[src/rtl/lut_config_loader.sv]
// LUT configuration loader: pairs stream words into 33-bit LUT images,
// writes them one LUT per pass slot, then validates an XOR checksum.
module lut_config_loader #(
  parameter int NUM_LUTS = 6,
  parameter int ADDR_W   = 3
) (
  input  logic              clock,
  input  logic              reset,
  input  logic              start,
  input  logic [31:0]       in_data,
  input  logic              in_valid,
  output logic              in_ready,
  output logic              cfg_we,
  output logic [ADDR_W-1:0] cfg_addr,
  output logic [32:0]       cfg_data,
  output logic              busy,
  output logic              done,
  output logic              error,
  output logic              fabric_en
);

  localparam logic [2:0] S_IDLE  = 3'd0;
  localparam logic [2:0] S_LO    = 3'd1;
  localparam logic [2:0] S_HI    = 3'd2;
  localparam logic [2:0] S_WR    = 3'd3;
  localparam logic [2:0] S_CHK   = 3'd4;
  localparam logic [2:0] S_DONE  = 3'd5;
  localparam logic [2:0] S_ERR   = 3'd6;

  localparam logic [ADDR_W-1:0] LAST_IDX = ADDR_W'(NUM_LUTS - 1);

  logic [2:0]        state_q, state_d;
  logic [ADDR_W-1:0] idx_q, idx_d;
  logic [31:0]       xor_q, xor_d;
  logic [31:0]       table_q, table_d;
  logic [ADDR_W-1:0] addr_q, addr_d;
  logic [32:0]       data_q, data_d;
  logic              accept;

  assign accept = in_valid && in_ready;

  always_comb begin
    in_ready = 1'b0;
    cfg_we   = 1'b0;
    busy     = 1'b0;
    done     = 1'b0;
    error    = 1'b0;
    unique case (state_q)
      S_LO, S_HI: begin
        in_ready = 1'b1;
        busy     = 1'b1;
      end
      S_WR: begin
        cfg_we = 1'b1;
        busy   = 1'b1;
      end
      S_CHK: begin
        in_ready = 1'b1;
        busy     = 1'b1;
      end
      S_DONE:  done  = 1'b1;
      S_ERR:   error = 1'b1;
      default: ;
    endcase
  end

  assign fabric_en = done;
  assign cfg_addr  = addr_q;
  assign cfg_data  = data_q;

  // The image is staged on the high-word accept so it is stable in WRITE
  // and simply holds afterwards.
  always_comb begin
    state_d = state_q;
    idx_d   = idx_q;
    xor_d   = xor_q;
    table_d = table_q;
    addr_d  = addr_q;
    data_d  = data_q;
    unique case (state_q)
      S_IDLE, S_DONE, S_ERR: begin
        if (start) begin
          state_d = S_LO;
          idx_d   = '0;
          xor_d   = '0;
        end
      end
      S_LO: begin
        if (accept) begin
          table_d = in_data;
          xor_d   = xor_q ^ in_data;
          state_d = S_HI;
        end
      end
      S_HI: begin
        if (accept) begin
          xor_d   = xor_q ^ in_data;
          addr_d  = idx_q;
          data_d  = {in_data[0], table_q};
          state_d = S_WR;
        end
      end
      S_WR: begin
        if (idx_q == LAST_IDX) begin
          state_d = S_CHK;
        end else begin
          idx_d   = idx_q + ADDR_W'(1);
          state_d = S_LO;
        end
      end
      S_CHK: begin
        if (accept) begin
          state_d = (in_data == xor_q) ? S_DONE : S_ERR;
        end
      end
      default: state_d = S_IDLE;
    endcase
  end

  always_ff @(posedge clock) begin
    if (reset) begin
      state_q <= S_IDLE;
      idx_q   <= '0;
      xor_q   <= '0;
      table_q <= '0;
      addr_q  <= '0;
      data_q  <= '0;
    end else begin
      state_q <= state_d;
      idx_q   <= idx_d;
      xor_q   <= xor_d;
      table_q <= table_d;
      addr_q  <= addr_d;
      data_q  <= data_d;
    end
  end

endmodule

[config.mk]
export PLATFORM = ihp-sg13g2
export DESIGN_NAME = lut_config_loader
export DESIGN_NICKNAME = d
export VERILOG_FILES = /design/src/rtl/lut_config_loader.sv
export SDC_FILE = /design/constraint.sdc
export NUM_CORES = 1
export LEC_CHECK = 0
export BUFFER_PORTS_ARGS = -buffer_cell sg13g2_buf_2
export CORE_MARGIN = 35
export CORE_UTILIZATION = 40
export CTS_CLUSTER_SIZE = 7
export DETAILED_ROUTE_END_ITERATION = 16
export HOLD_SLACK_MARGIN = 0.02
export SLEW_MARGIN = 25
export SYNTH_ARGS = -nofsm -noshare
export SYNTH_HDL_FRONTEND = slang
export SYNTH_SLANG_ARGS = --single-unit
[constraint.sdc]
create_clock -name clock -period 1.8 [get_ports clock]
set_input_delay 0.09 -clock clock [delete_from_list [all_inputs] [get_ports clock]]
set_output_delay 0.09 -clock clock [all_outputs]
set_load 0.05 [all_outputs]
# Yosys cells after proc, flatten, opt, wreduce, memory -nomap -nowiden
# Index checks and enable logic that the tools add are counted.
# classes
addsub,1
n_eq_ne,14
mux,18
bitwise,1
reduce_logical,13
# ops
operator,n
$mux 32,2
$pmux 32 s2,1
$eq 32x32->1,1
$xor 32x32->32,1
$mux 3,7
$pmux 3 s5,1
$eq 3x3->1 const B,4
$ne 2x2->1 const B,5
$eq 3x2->1 const B,2
$pmux 3 s2,1
$reduce_and 3->1,2
$reduce_or 3->1,2
$mux 1,5
$reduce_and 2->1,2
$reduce_and 4->1,1
$reduce_bool 2->1,2
$reduce_or 4->1,1
$add 3x1->3 const B,1
$eq 3x1->1 const B,1
$logic_not 3->1,1
$mux 2,1
$ne 2x1->1 const B,1
$reduce_or 2->1,1
$logic_and 1x1->1,1
# word_totals
regBits,106
inputBits,36
out_inout_bits,42

# Depth between registers and ports, before layout
# Gate-level depths: netlist of run 1.
# depth
word_depth,6
ltp_mapped,8

# Least setup slack after synthesis of run 1
# OpenSTA, ideal clock, no wires.
# synth_path
path_type,reg2out
start,register state_q[1]
end,output port busy
t_arrival_ns,1.152
required_time_ns,1.710
setup_slack_ns,0.558
path_stages_with_launch,6
path_buffers,1
path_cell_list,dfrbpq_1 buf_16 nor2b_1 nor3_1 a21oi_1 or2_1
# synth_via
elab_chain_cells,3
# synth_lines
element,line_no,rtl
from (decl),32,"logic [2:0] state_q, state_d;"
from (signal assigned),129,state_q <= state_d;
"$eq 3x3->1, or another cell as far along",48,unique case (state_q)
$reduce_or 4->1 (no source line) (*),-,
$mux 1 (*),48,
to (decl),16,"output logic busy,"
# Mark *: on every way between the ends. The rest lies on a longest branch, timed or not.

# Worst setup path after layout of run 1
# layout_path
start,register state_q[2]
end,register xor_q[28]
# layout_via
elab_chain_cells,6
# layout_lines
element,line_no,rtl
"$eq 3x3->1, or another cell as far along",48,
$reduce_or 3->1 (no source line),-,
$mux 1,48,
$logic_and 1x1->1,40,assign accept = in_valid && in_ready;
$ne 2x1->1 (no source line),-,
$reduce_and 3->1 (no source line),-,
to (signal assigned),131,xor_q <= xor_d;
to (decl),34,"logic [31:0] xor_q, xor_d;"
# Several ways; a longest one is shown, not always the timed one.
# A chain may end at the register's enable or synchronous reset.

==> flow_summary_export.csv, run 1 <==
group,metric,value,unit
run_status,status,"finished, violations left",
run_status,violations,"fanout limit",
hold_path,holdCritPathClass,"in2reg",
logic_synthesis,synth_mux_area_share,0.370,%
logic_synthesis,yosys.area.top_type,"dfrbpq_1",
power_and_ir_drop,combPwrFrac,7.7,%
power_and_ir_drop,switchingPower,0.969,mW
clock_tree,clk_latency,300,ps
sta,min_period,1480,ps
sta,fin_skew,3.53,ps
logic_synthesis,synth.cells.most_frequent,"142 x nand2_1, 108 x a21oi_1, 106 x dfrbpq_1",
sta,drv_fanout,1,
drt,drcViolationCount,0,
sta,finalSetupViolations,0,
power_and_ir_drop,pwr-share-seq,57.4,%
floorplanning,initial_utilization,41.5,%
sta,hold_viol,0,
sta,min_period_over_period,82.3,%
clock_tree,htree_num_levels,4,
power_and_ir_drop,ir_worst_vdd,7610,uV
drt,viasPerCell,5.48,
setup_path,crit_chain,"buf_1 > nor2b_2 > nand2_1 > nand2_2 > buf_1 > nand3b_1 > a21oi_1",
sta,fmax,675,MHz
setup_path,arrival,1650,ps
sta,tightest_slew,335,ps
power_and_ir_drop,power.share.switching,16.8,%
power_and_ir_drop,cellPowerDensity,466,nW/um^2
sta,rsz0062_at_grt,"false",
drt,num_vias,4578,
sta,max_slew_margin,86.6,%
setup_path,worst_path_most_repeated_cell,"buf_1",
global_route,grt_overflow,0,
floorplanning,die_area,51300,um^2
floorplanning,die_y,226,um
floorplanning,coreArea,23600,um^2
global_route,grt_pass1_vias,4665,
placement,dp_hpwl,16400,um
setup_path,worst_setup_path_end_kind,"flop",
floorplanning,row_count,40,
final_layout,layout.nets,868,
drt,wl_metal3,8360,um
clock_tree,cts_sinks,106,
setup_path,worst-path-max-fanout,8,
clock_tree,cts-root-buf,"buf_8",
power_and_ir_drop,power.leakage,757,nW
drt,routedLengthmetal2,11900,um
clock_tree,cts_buffer_depth,2,
setup_path,cp_slowest_stage_delay,310,ps
power_and_ir_drop,p_int,4.81,mW
logic_synthesis,syn_area,9800,um^2
setup_path,required,1970,ps
placement,placed_cell_area,11100,um^2
final_layout,final_cell_area,12400,um^2
sta,tns,0,ps
clock_tree,cts_setup_buffers,0,
sta,fin_ws,318,ps
global_route,grt_start_max_net_pins,17,
final_layout,final_cell_count_no_fill,836,
clock_tree,cts_tree,"built",
drt,routed.top_layer,"Metal5",
setup_path,crit_type,"reg2reg",
setup_path,crit_slowest_cell,"nand2_1",
logic_synthesis,syn_inst,587,
sta,slew_viol_final,0,
global_route,grt_first_pass_wirelength,31400,um
logic_synthesis,synth_xor_xnor_area_share,4.74,%
clock_tree,path_clk_slew,30,ps
final_layout,area_growth,26.4,%
final_layout,post-route-util,52.5,%
power_and_ir_drop,power,5.78,mW
placement,gp_congestion,0.479,
setup_path,start_kind,"flop",
drt,wl_metal4,450,um
drt,drt_iter0_drc,221,
logic_synthesis,synth.most_common_cell,"nand2_1",
logic_synthesis,synth_flop_cell,"dfrbpq_1",
logic_synthesis,synth_compound_area_share,14.1,%
clock_tree,cts_buffers,17,
logic_synthesis,synth_top_cell_area_share,53.0,%
drt,drt-total-wl,20800,um
drt,firstDrtPassIters,4,
global_route,grt_antenna_before_repair,0,
final_layout,drive_gt1_share,12.7,%
logic_synthesis,syn_area_per_cell,16.7,um^2
sta,worst_hold_slack,36.8,ps
logic_synthesis,ys_seq_area_share,53.0,%
logic_synthesis,synthDistinctLibCells,29,
global_route,grt.total_usage,5.30,%
logic_synthesis,yosys_warnings,1,
final_layout,diodes,0,
logic_synthesis,ys_top_cells_by_area,"dfrbpq_1 53%, nand2_1 11%, a21oi_1 10%",
logic_synthesis,ys_ff_latch,106,
logic_synthesis,synth_comb_area_leader,"simple AND/OR/NAND/NOR gates",
drt,final_antenna_net_count,0,
floorplanning,fp.dieW,226,um
placement,preCtsSetupSlack,324,ps
floorplanning,taps,0,
power_and_ir_drop,p_clk_share,34.9,%
floorplanning,ios,78,
logic_synthesis,synthSimpleGateAreaFrac,21.0,%
job,max_cap_violations,0,
clock_tree,cts_resized,0,
clock_tree,ctsHoldBuffers,32,
drt,routedWlPerCell,24.8,um
placement,place_inst,781,
placement,port_buffers,77,
-- placed cells by master (no fill, tap or decap), types with 5 or more instances in the layout --
master	Yosys	layout
a21oi_1	108	108
nand3b_1	33	33
buf_16	4	16
buf_1	20	51
dfrbpq_1	106	106
inv_1	5	11
tiehi	1	106
nand2_1	142	142
buf_2	6	80
nor4_1	8	8
xor2_1	32	32
nor2_1	37	37
and2_1	5	5
o21ai_1	41	41
dlygate4sd3_1	0	32
-- sequential cells by signal, summed over array words and instances, names as in the netlist --
| name | flops |
|---|---|
| cfg_addr | 3 |
| xor_q | 32 |
| cfg_data | 33 |
| state_q | 3 |
| idx_q | 3 |
| table_q | 32 |
-- cell type report --
type	instances	area [um^2]
clock buffer	17	749
tie	106	769
inverter	6	34.5
multi-input combinational	430	3940
clock inverter	6	32.7
sequential	106	5190
timing repair buffer	165	1670
fill	1371	11200
-- power by group through the flow --
stage / Clock (mW) / Sequential [mW] / Combinational, mW
after global placement: 0 / 3.34 / 0.386
final: 2.01 / 3.32 / 0.444
after floorplan: 0 / 3.34 / 0.314
after CTS: 2.05 / 3.32 / 0.441
after detailed placement: 0 / 3.35 / 0.393
after global routing: 2.12 / 3.32 / 0.490
-- cells by family (layout without fill, tap and decap cells) --
logic type	after synthesis	after routing
xor+xnor	32	32
compound gates	152	152
mux	2	2
simple gates	244	244
flops	106	106
buf+inv	50	194
other cells	1	106
-- path summary, 6_finish.rpt --
kind	from	slack, ps	end	cells past startpoint
worst max register to register	state_q[2]	320	xor_q[28]	7
worst max-delay path	state_q[2]	320	xor_q[28]	7
worst min-delay path	in_data[2]	40	table_q[2]	3
worst min register to register	table_q[18]	290	cfg_data[18]	2
-- worst max-delay path, delay by kind of cell (launching register included) --
family,cells,cell delay [ps]
simple gates,4,720
buf+inv,2,340
compound gates,1,100
flops,1,200
-- layer usage --
metal	track usage [%]	vias to the layer above
Metal3	7.85	72
Metal5	0	-
Metal4	0.167	3
Metal1	-	2442
Metal2	13.8	2061
Note: power is estimated with default switching activity, not from simulation.
==> run 2: changes to the inputs <==
ABC_AREA = 1   (was not set)
clock period = 1.3 ns   (was 1.8 ns; I/O delays follow)
==> flow_summary_export.csv, run 2 <==
group,metric,value,unit
clock_tree,cts_sinks,106,
logic_synthesis,ys_seq_area_share,57.1,%
global_route,grt.total_usage,4.94,%
setup_path,worst_setup_path_end_kind,"flop",
run_status,violations,"fanout limit",
setup_path,arrival,1400,ps
setup_path,crit_chain,"inv_4 > nor3_1 > nand2_2 > buf_1 > buf_1 > o21ai_1 > a21oi_1",
clock_tree,cts-root-buf,"buf_8",
drt,num_vias,4193,
setup_path,required,1470,ps
final_layout,layout.nets,855,
clock_tree,cts_setup_buffers,0,
drt,drt-total-wl,18000,um
sta,tightest_slew,265,ps
job,max_cap_violations,0,
drt,final_antenna_net_count,0,
final_layout,final_cell_mix,"111 x inv_1, 106 x dfrbpq_1, 106 x tiehi, 82 x buf_2, 75 x a21oi_1",
clock_tree,htree_num_levels,4,
drt,routedWlPerCell,21.9,um
sta,min_period,1230,ps
drt,viasPerCell,5.09,
setup_path,critPathBufInv,3,
global_route,grt_start_max_net_pins,17,
power_and_ir_drop,ir_worst_vdd,9160,uV
setup_path,cp_slowest_stage_delay,230,ps
floorplanning,die_y,221,um
logic_synthesis,syn_area,9100,um^2
placement,port_buffers,77,
power_and_ir_drop,power.leakage,703,nW
sta,slew_viol_final,0,
sta,drv_fanout,1,
floorplanning,row_count,39,
clock_tree,path_clk_slew,30,ps
hold_path,holdCritPathClass,"in2reg",
setup_path,worst-path-max-fanout,8,
drt,drcViolationCount,0,
final_layout,fill_cells,1268,
sta,fmax,812,MHz
clock_tree,cts_buffer_depth,2,
floorplanning,taps,0,
clock_tree,cts_buffers,17,
setup_path,crit_slowest_cell,"dfrbpq_1",
global_route,grt_pass1_vias,4358,
final_layout,diodes,0,
drt,drt_iter0_drc,194,
global_route,grt_overflow,0,
logic_synthesis,synthDistinctLibCells,26,
final_layout,layout_commonest_cell,"inv_1",
setup_path,start_kind,"flop",
logic_synthesis,synth_flop_cell,"dfrbpq_1",
global_route,grt_first_pass_wirelength,27600,um
logic_synthesis,yosys.area.top_type,"dfrbpq_1",
sta,finalSetupViolations,0,
sta,fin_skew,2.53,ps
power_and_ir_drop,power,10.7,mW
placement,placed_cell_area,10700,um^2
logic_synthesis,synth_top_cell_area_share,57.1,%
final_layout,drive_gt1_share,13.7,%
logic_synthesis,ys_top_cells_by_area,"dfrbpq_1 57%, a21oi_1 7.5%, o21ai_1 7.0%",
placement,dp_hpwl,14700,um
floorplanning,ios,78,
final_layout,final_cell_area,12000,um^2
run_status,status,"finished, violations left",
logic_synthesis,yosys_warnings,1,
sta,hold_viol,0,
floorplanning,fp.dieW,221,um
floorplanning,die_area,48800,um^2
floorplanning,initial_utilization,41.0,%
power_and_ir_drop,cellPowerDensity,895,nW/um^2
drt,firstDrtPassIters,4,
final_layout,area_growth,31.5,%
setup_path,worst_path_most_repeated_cell,"buf_1",
logic_synthesis,synth.cells.most_frequent,"106 x dfrbpq_1, 105 x inv_1, 75 x a21oi_1",
floorplanning,coreArea,22200,um^2
sta,min_period_over_period,94.8,%
sta,max_slew_margin,89.4,%
placement,gp_congestion,0.508,
logic_synthesis,ys_ff_latch,106,
global_route,grt_antenna_before_repair,0,
logic_synthesis,synth.most_common_cell,"dfrbpq_1",
logic_synthesis,syn_area_per_cell,16.2,um^2
setup_path,crit_type,"reg2reg",
logic_synthesis,syn_inst,562,
clock_tree,cts_tree,"built",
setup_path,path_delay_family,"buffers and inverters",
final_layout,largest_reg_flops,33,
clock_tree,clk_latency,300,ps
run 2: changes by cell type after synthesis, sizes merged, moves of 3 or more:
cell,change
nor2b,-3
nand3,+7
nand2,-109
a22oi,+29
o21ai,+29
nor2,+13
inv,+102
xnor2,+32
xor2,-32
nor4,-7
buf,-9
and2,-4
a21oi,-33
nand3b,-33
run 2: kinds of logic after synthesis:
| kind of cell | synth area share (%) |
|---|---|
| xor+xnor | 5.10 |
| compound gates | 18.3 |
| buf+inv | 10.5 |
| simple gates | 8.95 |
| other cells | 0.0798 |
| flops | 57.1 |
run 2: worst paths after layout:
| check | startpoint | endpoint | slack, ps | cells after the start |
|---|---|---|---|---|
| hold reg to reg | cfg_data[2] | cfg_data[2] | 280 | 2 |
| hold / removal | in_data[25] | table_q[25] | 40 | 3 |
| setup reg to reg | state_q[0] | table_q[19] | 70 | 7 |
| setup / recovery | state_q[0] | table_q[19] | 70 | 7 |
run 2: where the power goes:
group          total [mW]  switching (mW)  internal, mW
sequential           5.55           0.234          5.31
clock                2.78           0.922          1.85
combinational        2.39            1.56         0.830
run 2: layout make-up:
class | instances | area (um^2) | share of cell area (%)
Clock inverter | 6 | 32.7 | 0.273
Sequential cell | 106 | 5190 | 43.4
Multi-Input combinational cell | 312 | 2950 | 24.6
Tie cell | 106 | 769 | 6.43
Timing Repair Buffer | 168 | 1680 | 14.0
Clock buffer | 17 | 749 | 6.26
Inverter | 108 | 601 | 5.02
run 2: tightest hold or removal path, cell delays in order:
cell	delay, ps
buf_2	70
o21ai_1	120
a21oi_1	40
run 2: stage by stage:
| stage | hold WS, ps | setup WS, ps | setup TNS, ps | instances | util (%) |
|---|---|---|---|---|---|
| floorplan | 206 | 97.4 | 0 | 667 | - |
| finish | 37.7 | 68.1 | 0 | 823 | 53.9 |
| detailed placement | 265 | 82.2 | 0 | 768 | 48.0 |
| CTS | 31.3 | 72.5 | 0 | 823 | 53.8 |
| global placement | 255 | 149 | 0 | 768 | 48.0 |
| global route | 31.9 | -28.4 | -94.1 | 823 | 53.9 |
run 2: metal layers:
layer	track usage (%)	vias to the layer above	wire, um
Metal1	-	2304	-
Metal2	12.1	1824	9770
Metal3	8.00	65	7850
Metal4	0.107	0	360
Metal5	0	-	0
run 2: repair_timing:
action,CTS,global route
setup endpoints to repair,0,11
hold buffers,32,0
endpoints found under the hold margin,36,0
gates resized for setup,0,3
